## config.mk

```make
export PLATFORM = ihp-sg13g2
export DESIGN_NAME = apb_demux
export DESIGN_NICKNAME = d
export VERILOG_FILES = /design/src/rtl/apb_pkg.sv /design/src/rtl/apb_demux_decode.sv /design/src/rtl/apb_demux.sv
export SDC_FILE = /design/constraint.sdc
export NUM_CORES = 1
export LEC_CHECK = 0
export BUFFER_PORTS_ARGS = -buffer_cell sg13g2_buf_2
export CORE_MARGIN = 20
export CORE_UTILIZATION = 46
export CTS_CLUSTER_DIAMETER = 60
export CTS_CLUSTER_SIZE = 7
export DETAILED_ROUTE_END_ITERATION = 16
export PLACE_DENSITY = 0.85
export SKIP_CTS_REPAIR_TIMING = 1
export SYNTH_ARGS = -nofsm -noshare
export SYNTH_HDL_FRONTEND = slang
export SYNTH_SLANG_ARGS = --single-unit
```

## constraint.sdc

```tcl
create_clock -name PCLK -period 1.24 [get_ports PCLK]
set_clock_uncertainty 0.15 [all_clocks]
set_input_delay 0.248 -clock PCLK [delete_from_list [all_inputs] [get_ports PCLK]]
set_output_delay 0.248 -clock PCLK [all_outputs]
set_load 0.1 [all_outputs]
```

## src/rtl/apb_pkg.sv

```systemverilog
// Shared types for the APB3 fan-out bridge: FSM states, request/response payloads.
// Payload fields are sized for the widest supported bus; ports narrower than this are zero-extended.
package apb_pkg;

  localparam int unsigned APB_AW = 32;
  localparam int unsigned APB_DW = 32;
  localparam int unsigned APB_IW = 4;

  typedef enum logic [1:0] {
    ST_IDLE   = 2'd0,
    ST_SETUP  = 2'd1,
    ST_ACCESS = 2'd2,
    ST_RESP   = 2'd3
  } state_e;

  typedef struct packed {
    logic [APB_AW-1:0] addr;
    logic [APB_DW-1:0] wdata;
    logic              write;
    logic [APB_IW-1:0] idx;
  } apb_req_t;

  typedef struct packed {
    logic [APB_DW-1:0] rdata;
    logic              err;
  } apb_rsp_t;

  // Select-field width; a single slave still gets one index bit.
  function automatic int unsigned apb_idx_w(input int unsigned n);
    return (n > 32'd2) ? 32'($clog2(n)) : 32'd1;
  endfunction

endpackage

```

## src/rtl/apb_demux_decode.sv

```systemverilog
// Address-window decoder: slave index from the bits above the window offset,
// error when the fabric base does not match or the index has no slave behind it.
module apb_demux_decode
  import apb_pkg::*;
#(
  parameter int unsigned           ADDR_WIDTH    = 32,
  parameter int unsigned           N_SLAVES      = 4,
  parameter int unsigned           SLV_ADDR_BITS = 12,
  parameter logic [ADDR_WIDTH-1:0] BASE_ADDR     = 32'h4000_0000,
  parameter int unsigned           IDX_W         = apb_idx_w(N_SLAVES)
) (
  input  logic [ADDR_WIDTH-1:0] paddr,
  output logic [IDX_W-1:0]      idx,
  output logic                  dec_err
);

  localparam int unsigned TOP_LSB = SLV_ADDR_BITS + IDX_W;

  logic base_hit;
  logic idx_ok;
  logic unused_offset;

  assign idx           = paddr[SLV_ADDR_BITS +: IDX_W];
  assign unused_offset = ^paddr[SLV_ADDR_BITS-1:0];

  generate
    if (TOP_LSB < ADDR_WIDTH) begin : g_base
      assign base_hit = (paddr[ADDR_WIDTH-1:TOP_LSB] == BASE_ADDR[ADDR_WIDTH-1:TOP_LSB]);
    end else begin : g_nobase
      assign base_hit = 1'b1;
    end

    // Every index value is populated when N_SLAVES fills the index field.
    if (N_SLAVES == (32'd1 << IDX_W)) begin : g_full
      assign idx_ok = 1'b1;
    end else begin : g_partial
      assign idx_ok = (idx <= IDX_W'(N_SLAVES - 32'd1));
    end
  endgenerate

  assign dec_err = !base_hit || !idx_ok;

endmodule

```

## src/rtl/apb_demux.sv

```systemverilog
// APB3 bridge: one upstream completer port fanned out to N_SLAVES requester ports,
// fully registered in both directions. Access timeout compiled in with APB_DEMUX_TIMEOUT_EN.
module apb_demux
  import apb_pkg::*;
#(
  parameter int unsigned           DATA_WIDTH     = 32,
  parameter int unsigned           ADDR_WIDTH     = 32,
  parameter int unsigned           N_SLAVES       = 4,
  parameter int unsigned           SLV_ADDR_BITS  = 12,
  parameter logic [ADDR_WIDTH-1:0] BASE_ADDR      = 32'h4000_0000,
  parameter int unsigned           TIMEOUT_CYCLES = 255
) (
  input  logic                           PCLK,
  input  logic                           PRESETn,
  input  logic [ADDR_WIDTH-1:0]          s_PADDR,
  input  logic [DATA_WIDTH-1:0]          s_PWDATA,
  input  logic                           s_PSEL,
  input  logic                           s_PENABLE,
  input  logic                           s_PWRITE,
  output logic                           s_PREADY,
  output logic [DATA_WIDTH-1:0]          s_PRDATA,
  output logic                           s_PSLVERR,
  output logic [ADDR_WIDTH-1:0]          m_PADDR,
  output logic [DATA_WIDTH-1:0]          m_PWDATA,
  output logic                           m_PWRITE,
  output logic                           m_PENABLE,
  output logic [N_SLAVES-1:0]            m_PSEL,
  input  logic [N_SLAVES-1:0]            m_PREADY,
  input  logic [N_SLAVES-1:0]            m_PSLVERR,
  input  logic [N_SLAVES*DATA_WIDTH-1:0] m_PRDATA
);

  localparam int unsigned IDX_W = apb_idx_w(N_SLAVES);

  state_e   state_q, state_d;
  apb_req_t req_q, req_d;
  apb_rsp_t rsp_q, rsp_d;

  logic [IDX_W-1:0]      dec_idx;
  logic                  dec_err;
  logic [ADDR_WIDTH-1:0] offset;
  logic                  setup_phase;
  logic                  access_phase;

  logic                  sel_ready;
  logic                  sel_err;
  logic [DATA_WIDTH-1:0] sel_rdata;
  logic                  timeout;

  logic                  pready_d;
  logic [DATA_WIDTH-1:0] prdata_d;
  logic                  pslverr_d;
  logic [N_SLAVES-1:0]   msel_d;
  logic                  menable_d;
  logic                  mwrite_d;
  logic [ADDR_WIDTH-1:0] maddr_d;
  logic [DATA_WIDTH-1:0] mwdata_d;

  apb_demux_decode #(
    .ADDR_WIDTH    (ADDR_WIDTH),
    .N_SLAVES      (N_SLAVES),
    .SLV_ADDR_BITS (SLV_ADDR_BITS),
    .BASE_ADDR     (BASE_ADDR),
    .IDX_W         (IDX_W)
  ) u_decode (
    .paddr   (s_PADDR),
    .idx     (dec_idx),
    .dec_err (dec_err)
  );

  assign offset       = ADDR_WIDTH'(s_PADDR[SLV_ADDR_BITS-1:0]);
  assign setup_phase  = s_PSEL && !s_PENABLE;
  assign access_phase = s_PSEL && s_PENABLE;

  // Only the addressed slave's response is looked at.
  always_comb begin
    sel_ready = 1'b0;
    sel_err   = 1'b0;
    sel_rdata = '0;
    for (int unsigned i = 0; i < N_SLAVES; i++) begin
      if (req_q.idx == APB_IW'(i)) begin
        sel_ready = m_PREADY[i];
        sel_err   = m_PSLVERR[i];
        sel_rdata = m_PRDATA[i*DATA_WIDTH +: DATA_WIDTH];
      end
    end
  end

`ifdef APB_DEMUX_TIMEOUT_EN
  localparam int unsigned CNT_W = $clog2(TIMEOUT_CYCLES + 1);

  logic [CNT_W-1:0] cnt_q;

  always_ff @(posedge PCLK or negedge PRESETn) begin
    if (!PRESETn) begin
      cnt_q <= '0;
    end else if (state_d == ST_SETUP) begin
      cnt_q <= '0;
    end else if (state_q == ST_ACCESS && !sel_ready) begin
      cnt_q <= CNT_W'(32'(cnt_q) + 32'd1);
    end
  end

  // Fires in the access cycle that brings the count to TIMEOUT_CYCLES.
  assign timeout = (state_q == ST_ACCESS) && !sel_ready &&
                   ((32'(cnt_q) + 32'd1) >= TIMEOUT_CYCLES);
`else
  localparam int unsigned unused_timeout_cycles = TIMEOUT_CYCLES;

  assign timeout = 1'b0;
`endif

  always_ff @(posedge PCLK or negedge PRESETn) begin
    if (!PRESETn) begin
      state_q <= ST_IDLE;
    end else begin
      state_q <= state_d;
    end
  end

  // Next state plus the captured request and response.
  always_comb begin
    state_d = state_q;
    req_d   = req_q;
    rsp_d   = rsp_q;
    case (state_q)
      ST_IDLE: begin
        if (setup_phase) begin
          req_d.addr  = APB_AW'(offset);
          req_d.wdata = APB_DW'(s_PWDATA);
          req_d.write = s_PWRITE;
          req_d.idx   = APB_IW'(dec_idx);
          if (dec_err) begin
            rsp_d.rdata = '0;
            rsp_d.err   = 1'b1;
            state_d     = ST_RESP;
          end else begin
            state_d = ST_SETUP;
          end
        end
      end
      ST_SETUP: state_d = ST_ACCESS;
      ST_ACCESS: begin
        if (sel_ready) begin
          rsp_d.rdata = req_q.write ? '0 : APB_DW'(sel_rdata);
          rsp_d.err   = sel_err;
          state_d     = ST_RESP;
        end else if (timeout) begin
          rsp_d.rdata = '0;
          rsp_d.err   = 1'b1;
          state_d     = ST_RESP;
        end
      end
      ST_RESP: begin
        // Leave once the response has been presented, or drop it if the master went away.
        if (s_PREADY || !s_PSEL) begin
          state_d = ST_IDLE;
        end
      end
      default: state_d = ST_IDLE;
    endcase
  end

  // Next values of the registered port outputs, derived from the upcoming state.
  always_comb begin
    pready_d  = 1'b0;
    prdata_d  = '0;
    pslverr_d = 1'b0;
    msel_d    = '0;
    menable_d = 1'b0;
    mwrite_d  = 1'b0;
    maddr_d   = '0;
    mwdata_d  = '0;
    if (state_d == ST_RESP && access_phase) begin
      pready_d  = 1'b1;
      prdata_d  = DATA_WIDTH'(rsp_d.rdata);
      pslverr_d = rsp_d.err;
    end
    if (state_d == ST_SETUP || state_d == ST_ACCESS) begin
      msel_d    = N_SLAVES'(1) << req_d.idx;
      menable_d = (state_d == ST_ACCESS);
      mwrite_d  = req_d.write;
      maddr_d   = ADDR_WIDTH'(req_d.addr);
      mwdata_d  = DATA_WIDTH'(req_d.wdata);
    end
  end

  always_ff @(posedge PCLK or negedge PRESETn) begin
    if (!PRESETn) begin
      req_q     <= '0;
      rsp_q     <= '0;
      s_PREADY  <= 1'b0;
      s_PRDATA  <= '0;
      s_PSLVERR <= 1'b0;
      m_PSEL    <= '0;
      m_PENABLE <= 1'b0;
      m_PWRITE  <= 1'b0;
      m_PADDR   <= '0;
      m_PWDATA  <= '0;
    end else begin
      req_q     <= req_d;
      rsp_q     <= rsp_d;
      s_PREADY  <= pready_d;
      s_PRDATA  <= prdata_d;
      s_PSLVERR <= pslverr_d;
      m_PSEL    <= msel_d;
      m_PENABLE <= menable_d;
      m_PWRITE  <= mwrite_d;
      m_PADDR   <= maddr_d;
      m_PWDATA  <= mwdata_d;
    end
  end

endmodule

```

# Word-level counts from Yosys, hierarchy flattened
# Index checks and enable logic that the tools add are counted.
[word_totals]
elab_cells = 67
out_inout_bits = 104
in_bits = 205
regBits = 208
[op_classes]
n_reduce_logical = 9
n_mux = 32
n_shift = 1
eq_ne = 10
[ops]
columns = ["op", "count"]
rows = [
  ["$mux W32", 8],
  ["$mux W69", 2],
  ["$mux W33", 3],
  ["$pmux W33 S2", 1],
  ["$eq A18 B17 Y1 const B", 1],
  ["$mux W1", 12],
  ["$eq A2 B2 Y1 const B", 4],
  ["$eq A4 B2 Y1 const B", 2],
  ["$mux W2", 4],
  ["$pmux W2 S4", 1],
  ["$eq A2 B1 Y1 const B", 2],
  ["$eq A4 B1 Y1 const B", 1],
  ["$logic_not A4 Y1", 1],
  ["$mux W4", 1],
  ["$shl A1 B4 Y4 const A", 1],
  ["$logic_and A1 B1 Y1", 3],
  ["$logic_not A1 Y1", 2],
  ["$logic_not A2 Y1", 1],
  ["$logic_or A1 B1 Y1", 2],
]

# Depth between registers and ports, before layout
# Gate-level depths: netlist of run 1.
[depth]
ltp_word = 10
mapped_depth = 9

# By module
# From an unflattened synthesis of run 1, not the netlist that was laid out.
[hier_totals]
cells_unflattened = 664
hier_area_um2 = 16091.8
[by_module_without_submodules]
columns = ["module", "instances", "area_each_um2", "cells_each"]
rows = [
  ["apb_demux", 1, 15997.5, 655],
  ["apb_demux_decode", 1, 94.3, 9],
]

# Least setup slack after synthesis of run 1
# No wires, ideal clock.
[synth_timing]
path_kind = "flip-flop to flip-flop"
start = "register s_PREADY"
end = "register m_PADDR[0]"
stages_incl_launch_ff = 9
synth_period_minus_slack_ns = 1.388
t_required_ns = 0.972
t_arrival_ns = 1.120
path_slack_ns = -0.148
n_path_buf = 3
path_cell_list = "dfrbpq_1 inv_1 a21o_1 a21oi_2 o21ai_1 buf_4 buf_16 buf_16 nor2b_2"
[synth_via]
elab_chain_len = 6
elab_cells_between_ends = 7
[synth_lines]
columns = ["element", "line", "rtl"]
rows = [
  ["start: declaration", "apb_demux.sv:20", "output logic s_PREADY,"],
  ["start signal: assignment", "apb_demux.sv:203", "s_PREADY <= pready_d;"],
  ["$logic_or A1 B1 Y1 *", "apb_demux.sv:156", "if (s_PREADY || !s_PSEL) begin"],
  ["$mux W2 *", "apb_demux.sv:156", ""],
  ["$pmux W2 S4 *", "apb_demux.sv:126", "case (state_q)"],
  ["$eq A2 B1 Y1 or $eq A2 B2 Y1 (tied branches)", "apb_demux.sv:179", "if (state_d == ST_SETUP || state_d == ST_ACCESS) begin"],
  ["$logic_or A1 B1 Y1 *", "apb_demux.sv:179", ""],
  ["$mux W32 *", "apb_demux.sv:179", ""],
  ["net maddr_d[0]", "apb_demux.sv:56", "logic [ADDR_WIDTH-1:0] maddr_d;"],
  ["end signal: assignment", "apb_demux.sv:209", "m_PADDR <= maddr_d;"],
  ["end: declaration", "apb_demux.sv:23", "output logic [ADDR_WIDTH-1:0] m_PADDR,"],
]
# The timed path passes the listed nets; every way through them passes the cells marked *.

# Worst setup path after layout of run 1
[layout_timing]
start = "register req_q[1] (netlist bit)"
end = "register m_PADDR[10]"
[layout_via]
elab_chain_len = 10
elab_cells_between_ends = 14
[layout_lines]
columns = ["element", "line", "rtl"]
rows = [
  ["start: declaration", "apb_demux.sv:36", "apb_req_t req_q, req_d;"],
  ["start signal: assignment", "apb_demux.sv:201", "req_q <= req_d;"],
  ["$logic_not A4 Y1", "apb_demux.sv:81", "if (req_q.idx == APB_IW'(i)) begin"],
  ["$mux W1 (3 in a row)", "apb_demux.sv:81", ""],
  ["$mux W1 *", "apb_demux.sv:81", ""],
  ["$mux W2 *", "apb_demux.sv:144", "if (sel_ready) begin"],
  ["$pmux W2 S4 *", "apb_demux.sv:126", ""],
  ["$eq A2 B1 Y1 or $eq A2 B2 Y1 (tied branches)", "apb_demux.sv:179", ""],
  ["$logic_or A1 B1 Y1 *", "apb_demux.sv:179", ""],
  ["$mux W32 *", "apb_demux.sv:179", ""],
  ["net maddr_d[10]", "apb_demux.sv:56", ""],
]
# Marks and branches as above.

==> results of run 1 <==
==> area by class of cell <==
| class | instances | area [sq um] |
|---|---|---|
| inverters | 6 | 38.10 |
| clock buffers | 53 | 2165 |
| repair buffers | 516 | 5648 |
| fillers | 1355 | 10460 |
| clock inverters | 3 | 23.59 |
| multi-input cells | 342 | 4823 |
| flip-flops and latches | 208 | 10200 |
==> layer usage <==
layer   track usage, %  part of all wire [%]  vias to the layer above
Metal1               -                     -                     3289
Metal2           24.27                    57                     2953
Metal3           13.94                    40                      163
Metal4          0.2091                   3.4                        0
Metal5               0                     0                        -
==> flip-flops by register name, indices dropped and copies added, names as in the netlist <==
register	flops
req_q	69
rsp_q	33
m_PADDR	32
m_PWDATA	32
s_PRDATA	32
m_PSEL	4
state_q	2
m_PENABLE	1
m_PWRITE	1
s_PREADY	1
s_PSLVERR	1
==> worst max-delay path, delay by kind of cell, from the launching register on <==
kind | cells | cell delay, ps
buffers and inverters | 4 | 370
muxes | 1 | 250
DFF | 1 | 190
and+or+nand+nor | 2 | 180
AOI/OAI and AO/OA | 2 | 160
==> power by group through the flow <==
stage               logic, mW  clock network (mW)  registers [mW]
finish                   11.2                7.80            12.2
detailed placement       9.01                   0            12.1
global route             11.7                8.15            12.3
floorplan                4.99                   0            14.2
global placement         8.80                   0            12.1
CTS                      9.06                7.87            12.1
==> final timing paths <==
path / startpoint / endpoint / slack [ps] / depth (start not counted)
setup reg to reg: req_q[1] / m_PADDR[10] / -200 / 9
hold reg to reg: req_q[59] / req_q[59] / 120 / 1
setup / recovery: req_q[1] / m_PADDR[10] / -200 / 9
max in group asynchronous: PRESETn / req_q[25] / 430 / 3
hold / removal: s_PWDATA[24] / req_q[29] / 20 / 2
min in group asynchronous: PRESETn / req_q[50] / 140 / 2
==> Yosys cell counts <==
library cell	instances
a21oi_1	2
buf_4	6
buf_8	8
and3_1	1
a21oi_2	2
a21o_1	1
nor4_1	3
nor3_1	5
buf_1	6
nand2b_1	3
nor2b_2	50
and4_1	3
inv_1	5
inv_2	1
dfrbpq_1	208
nand3_1	4
nor4_2	3
a22oi_1	1
nand2_1	65
nand3b_1	1
mux4_1	34
mux2_1	45
o21ai_1	36
and2_1	25
nor2_1	8
buf_16	7
buf_2	13
nor2b_1	50
==> through the flow <==
step	utilization (%)	TNS, ps	cell area [sq um]	hold slack (ps)	setup slack [ps]
floorplan	-	-5361	15630	101.6	-92.19
global placement	58.06	-36680	19370	111.3	-307.7
detailed placement	58.10	-50340	19380	112.5	-681.7
CTS	64.66	-33070	21570	-19.63	-676.2
global route	68.64	-28200	22900	-3.682	-283.6
finish	68.64	-19660	22900	18.09	-204.4
==> logic make-up (layout without fill, tap and decap cells) <==
| logic type | after synthesis | after routing | synth area share [%] |
|---|---|---|---|
| and+or+nand+nor | 221 | 221 | 13.59 |
| DFF | 208 | 208 | 65.28 |
| muxes | 79 | 79 | 13.53 |
| buffers and inverters | 46 | 578 | 5.056 |
| AOI/OAI and AO/OA | 42 | 42 | 2.545 |
==> flow_summary.json, run 1 <==
{
  "cts_tree": "built",
  "synth.cell_area_sq_mm": 0.01561,
  "yosys_warnings": 1,
  "grt_overflow": 0,
  "die_area_sq_mm": 0.05027,
  "worst-setup-path-type": "reg2reg",
  "cp.arrival_ps": 1460,
  "dp_cells": 1027,
  "metal3WireLength_mm": 15.32,
  "combPwrFrac_pct": 35.9,
  "required_ps": 1250,
  "setup_violations": 133,
  "yosys.area.top_type": "dfrbpq_1",
  "finalMaxSlewViolations": 0,
  "clock_path_buffers": 3,
  "netlist_instances": 596,
  "drtAntennaViolNets": 0,
  "worst_pin_slew_ps": 251.5,
  "wl_mm": 38.34,
  "min_path_type": "in2reg",
  "drc": 0,
  "syn_nets": 801,
  "gp_congestion": 0.6520,
  "maxCapViolCount": 0,
  "fin_crit_ps": 1444,
  "seqPwrFrac_pct": 39.0,
  "vdd_drop_max_v": 0.01947,
  "core_area_sq_mm": 0.03336,
  "dpl.hpwl_mm": 28.75,
  "drt-metal2-wl_mm": 21.71,
  "crit_path_frequent_cell": "buf_16",
  "well_tap_count": 0,
  "dr_wl_metal4_mm": 1.308,
  "port_buffers": 308,
  "nets": 1321,
  "critPathSlowestCell": "mux4_1",
  "worstSetupEndpointType": "register",
  "numCtsBuffers": 42,
  "clk_pin_slew_ps": 30,
  "post-route-period-util_pct": 116.5,
  "leakage_nw": 903.1,
  "routedWlPerCell_um": 33.99,
  "drive_above_1_share_pct": 49.65,
  "outcome": "finished with violations",
  "clock_sinks": 208,
  "grt_pass1_vias": 6613,
  "crit_fanout": 6,
  "synth.distinct_cells": 28,
  "insertedDiodeCount": 0,
  "fin_cells": 1128,
  "ioPinCount": 309,
  "most-common-layout-cells": "buf_2, dfrbpq_1, buf_1, nor2b_2, buf_16",
  "dr.pass1.iters": 4,
  "drv_fanout": 0,
  "grt_max_degree": 9,
  "drt_iter0_drc": 357,
  "violations": "negative setup slack",
  "p_int_mw": 22.95,
  "powerDensity_mw_per_mm2": 1362,
  "switchingPower_mw": 8.232,
  "max_stage_delay_ps": 250,
  "synthToLayoutAreaGrowth_pct": 46.68,
  "crit_path_cell_trace": "mux4_1 > and3_1 > a21oi_2 > buf_1 > o21ai_1 > buf_4 > buf_16 > buf_16 > nor2b_2",
  "yosys.area.top_type_share_pct": 65.28,
  "timing.final.ws_setup_ps": -204.4,
  "grt_usage_pct": 9.313,
  "htree_levels": 3,
  "via_count": 6405,
  "grt_first_pass_wirelength_mm": 52.51,
  "syn_area_per_cell_sq_um": 26.19,
  "num_rows": 48,
  "critPathLaunchType": "register",
  "seq_area_frac_synth_pct": 65.28,
  "antenna_found_initial": 0,
  "sw_frac_of_total_pct": 26.40,
  "cts-root-buf": "buf_8",
  "vias_per_cell": 5.678,
  "die_y_um": 224.2,
  "total_power_mw": 31.18,
  "clk_latency_ps": 290,
  "ys_ff_latch": 208,
  "mostFrequentLayoutCell": "buf_2",
  "finalHoldViolCount": 0,
  "fmax_mhz": 692.3,
  "clock_power_share_pct": 25.0,
  "fp.dieW_um": 224.2,
  "synth_area_leaders": "dfrbpq_1, mux4_1, mux2_1",
  "maxSlewHeadroom_pct": 89.97,
  "rsz0062_at_grt": "yes",
  "initial_core_util_pct": 46.80
}
(Power assumes the default switching activity.)
==> inputs of run 2 (changes only) <==
--- a/config.mk
+++ b/config.mk
@@ -5,13 +5,14 @@
 export SDC_FILE = /design/constraint.sdc
 export NUM_CORES = 1
 export LEC_CHECK = 0
+export ABC_AREA = 1
 export BUFFER_PORTS_ARGS = -buffer_cell sg13g2_buf_2
 export CORE_MARGIN = 20
 export CORE_UTILIZATION = 46
 export CTS_CLUSTER_DIAMETER = 60
 export CTS_CLUSTER_SIZE = 7
 export DETAILED_ROUTE_END_ITERATION = 16
-export PLACE_DENSITY = 0.85
+export PLACE_DENSITY = 0.84
 export SKIP_CTS_REPAIR_TIMING = 1
 export SYNTH_ARGS = -nofsm -noshare
 export SYNTH_HDL_FRONTEND = slang
==> run 2 against run 1 <==
Against the previous run:
- the run still ends with negative setup slack unresolved
- combinational power grew 14%
- sequential share of layout area decreased by 1.4 points
- die area is 2.0% higher
- sequential power about the same
- register-to-register slack got worse by 140 ps
- cell count increased by 21%
==> flow_summary.json, run 2 <==
{
  "fin_area_sq_mm": 0.02361,
  "num_rows": 48,
  "synth_area_leaders": "dfrbpq_1, nand2_1, a22oi_1",
  "cp.arrival_ps": 1580,
  "post-place-ws_ps": -418.3,
  "die_y_um": 226.5,
  "mostFrequentLayoutCell": "buf_2",
  "cts_tree": "built",
  "clk_pin_slew_ps": 20,
  "drive_above_1_share_pct": 45.18,
  "seq_area_frac_synth_pct": 63.72,
  "timing.rr.end": "s_PRDATA[10]",
  "yosys.area.top_type": "dfrbpq_1",
  "largestRegisters": "req_q (69), rsp_q (33)",
  "fin_crit_ps": 1586,
  "fin_setup_tns_ps": -27830,
  "required_ps": 1230,
  "dpl.hpwl_mm": 30.86,
  "syn_nets": 1061,
  "drtAntennaViolNets": 0,
  "synth.cell_area_sq_mm": 0.01599,
  "post-synth-top-count-cell": "dfrbpq_1",
  "nets": 1568,
  "fmax_mhz": 630.6,
  "post-route-period-util_pct": 127.9,
  "synthTopCellsByCount": "dfrbpq_1, nand2_1, inv_1",
  "powerDensity_mw_per_mm2": 1344,
  "outcome": "finished with violations",
  "reg2regPathDepth": 11,
  "placed_area_sq_mm": 0.02010,
  "largest_reg_flops": 69,
  "vdd_drop_max_v": 0.02180,
  "clk_latency_ps": 290,
  "finalMaxSlewViolations": 0,
  "port_buffers": 308,
  "antenna_found_initial": 0,
  "vias_per_cell": 5.753,
  "critPathLaunchType": "register",
  "drt-metal2-wl_mm": 21.81,
  "gp_congestion": 0.6304,
  "routedWlPerCell_um": 30.39,
  "fp.dieW_um": 226.5,
  "worstSetupEndpointType": "register",
  "cts-root-buf": "buf_8",
  "syn_area_per_cell_sq_um": 18.68,
  "yosys.area.top_type_share_pct": 63.72,
  "via_count": 7870,
  "hold_end": "req_q[22]",
  "htree_levels": 3,
  "grt_usage_pct": 9.470,
  "rsz0062_at_grt": "yes",
  "regMostFlops": "req_q",
  "crit_fanout": 6,
  "drt_iter0_drc": 394,
  "grt_pass1_vias": 7736,
  "min_from": "s_PWDATA[17]",
  "wl_mm": 41.58,
  "maxSlewHeadroom_pct": 90.53,
  "well_tap_count": 0,
  "dp_cells": 1299,
  "drv_fanout": 0,
  "r2r-start": "req_q[3]",
  "synthToLayoutAreaGrowth_pct": 47.65,
  "grt_overflow": 0,
  "violations": "negative setup slack",
  "ioPinCount": 309,
  "insertedDiodeCount": 0,
  "synth.distinct_cells": 25,
  "ys_ff_latch": 208,
  "finalHoldViolCount": 0,
  "min_path_type": "in2reg",
  "utilization_pct": 69.88,
  "grt_first_pass_wirelength_mm": 55.73,
  "total_power_mw": 31.73,
  "rrSetupSlack_ps": -350,
  "worst_pin_slew_ps": 237.4,
  "yosys_warnings": 1,
  "grt_max_degree": 9,
  "dr.pass1.iters": 4,
  "clock_path_buffers": 3,
  "whs_ps": 49.51,
  "metal3WireLength_mm": 18.49,
  "fin_cells": 1368,
  "worst-setup-path-type": "reg2reg",
  "most-common-layout-cells": "buf_2, dfrbpq_1, nand2_1, inv_1, buf_1",
  "clock_sinks": 208,
  "initial_core_util_pct": 47.33,
  "min_path_cells": 3,
  "setup_violations": 147,
  "numCtsBuffers": 40,
  "drc": 0,
  "maxCapViolCount": 0,
  "dr_wl_metal4_mm": 1.247,
  "core_area_sq_mm": 0.03379,
  "netlist_instances": 856,
  "timing.final.ws_setup_ps": -345.9,
  "die_area_sq_mm": 0.05129,
  "leakage_nw": 907.9,
  "synth_flop_cell": "dfrbpq_1"
}
==> run 2: changes by cell type in the layout (fill, tap and decap cells not counted), sizes merged, moves of 45 or more <==
cell and change:
mux2 -45, nor2 +62, inv +80, a22oi +65, nand2 +90, nor2b -52
==> run 2: report_power, final <==
part / total, mW / switching (mW) / internal [mW]
registers: 12.5 / 0.491 / 12.0
logic: 12.8 / 7.45 / 5.31
clock network: 6.45 / 2.08 / 4.37
==> run 2: logic make-up (layout without fill, tap and decap cells) <==
family	after synthesis	after routing	synth area share, %
buf+inv	133	645	7.364
simple gates	336	336	17.98
compound gates	179	179	10.93
flops	208	208	63.72
==> run 2: cell type report <==
type	count	area (sq um)
Inverter	87	506.2
Clock inverter	2	18.14
Multi-Input combinational cell	515	4903
Timing Repair Buffer	511	6283
Clock buffer	45	1709
Fill cell	1302	10180
Sequential cell	208	10200
==> run 2: layer usage <==
| metal | GRT usage, % | share of wire, % |
|---|---|---|
| Metal5 | 0 | 0.084 |
| Metal4 | 0.1285 | 3.0 |
| Metal3 | 15.61 | 44 |
| Metal2 | 22.92 | 52 |
==> run 2: worst max-delay path: stages (launching register included) <==
cell and delay, ps:
dfrbpq_1 180, nor2_2 130, buf_2 130, nand3_1 130, inv_4 130, buf_8 110, a22oi_1 60, nand2_1 60
nand2_2 60, o21ai_1 50, nand2_1 130, a21oi_1 140
==> run 2: worst max-delay path by stage <==
stage,from,endpoint
after floorplan,req_q[2],m_PWDATA[0]
after detailed placement,s_PADDR[27],m_PADDR[14]
after global placement,s_PADDR[25],s_PRDATA[25]
after CTS,req_q[2],m_PADDR[14]
after global routing,req_q[2],s_PRDATA[10]
final,req_q[3],s_PRDATA[10]
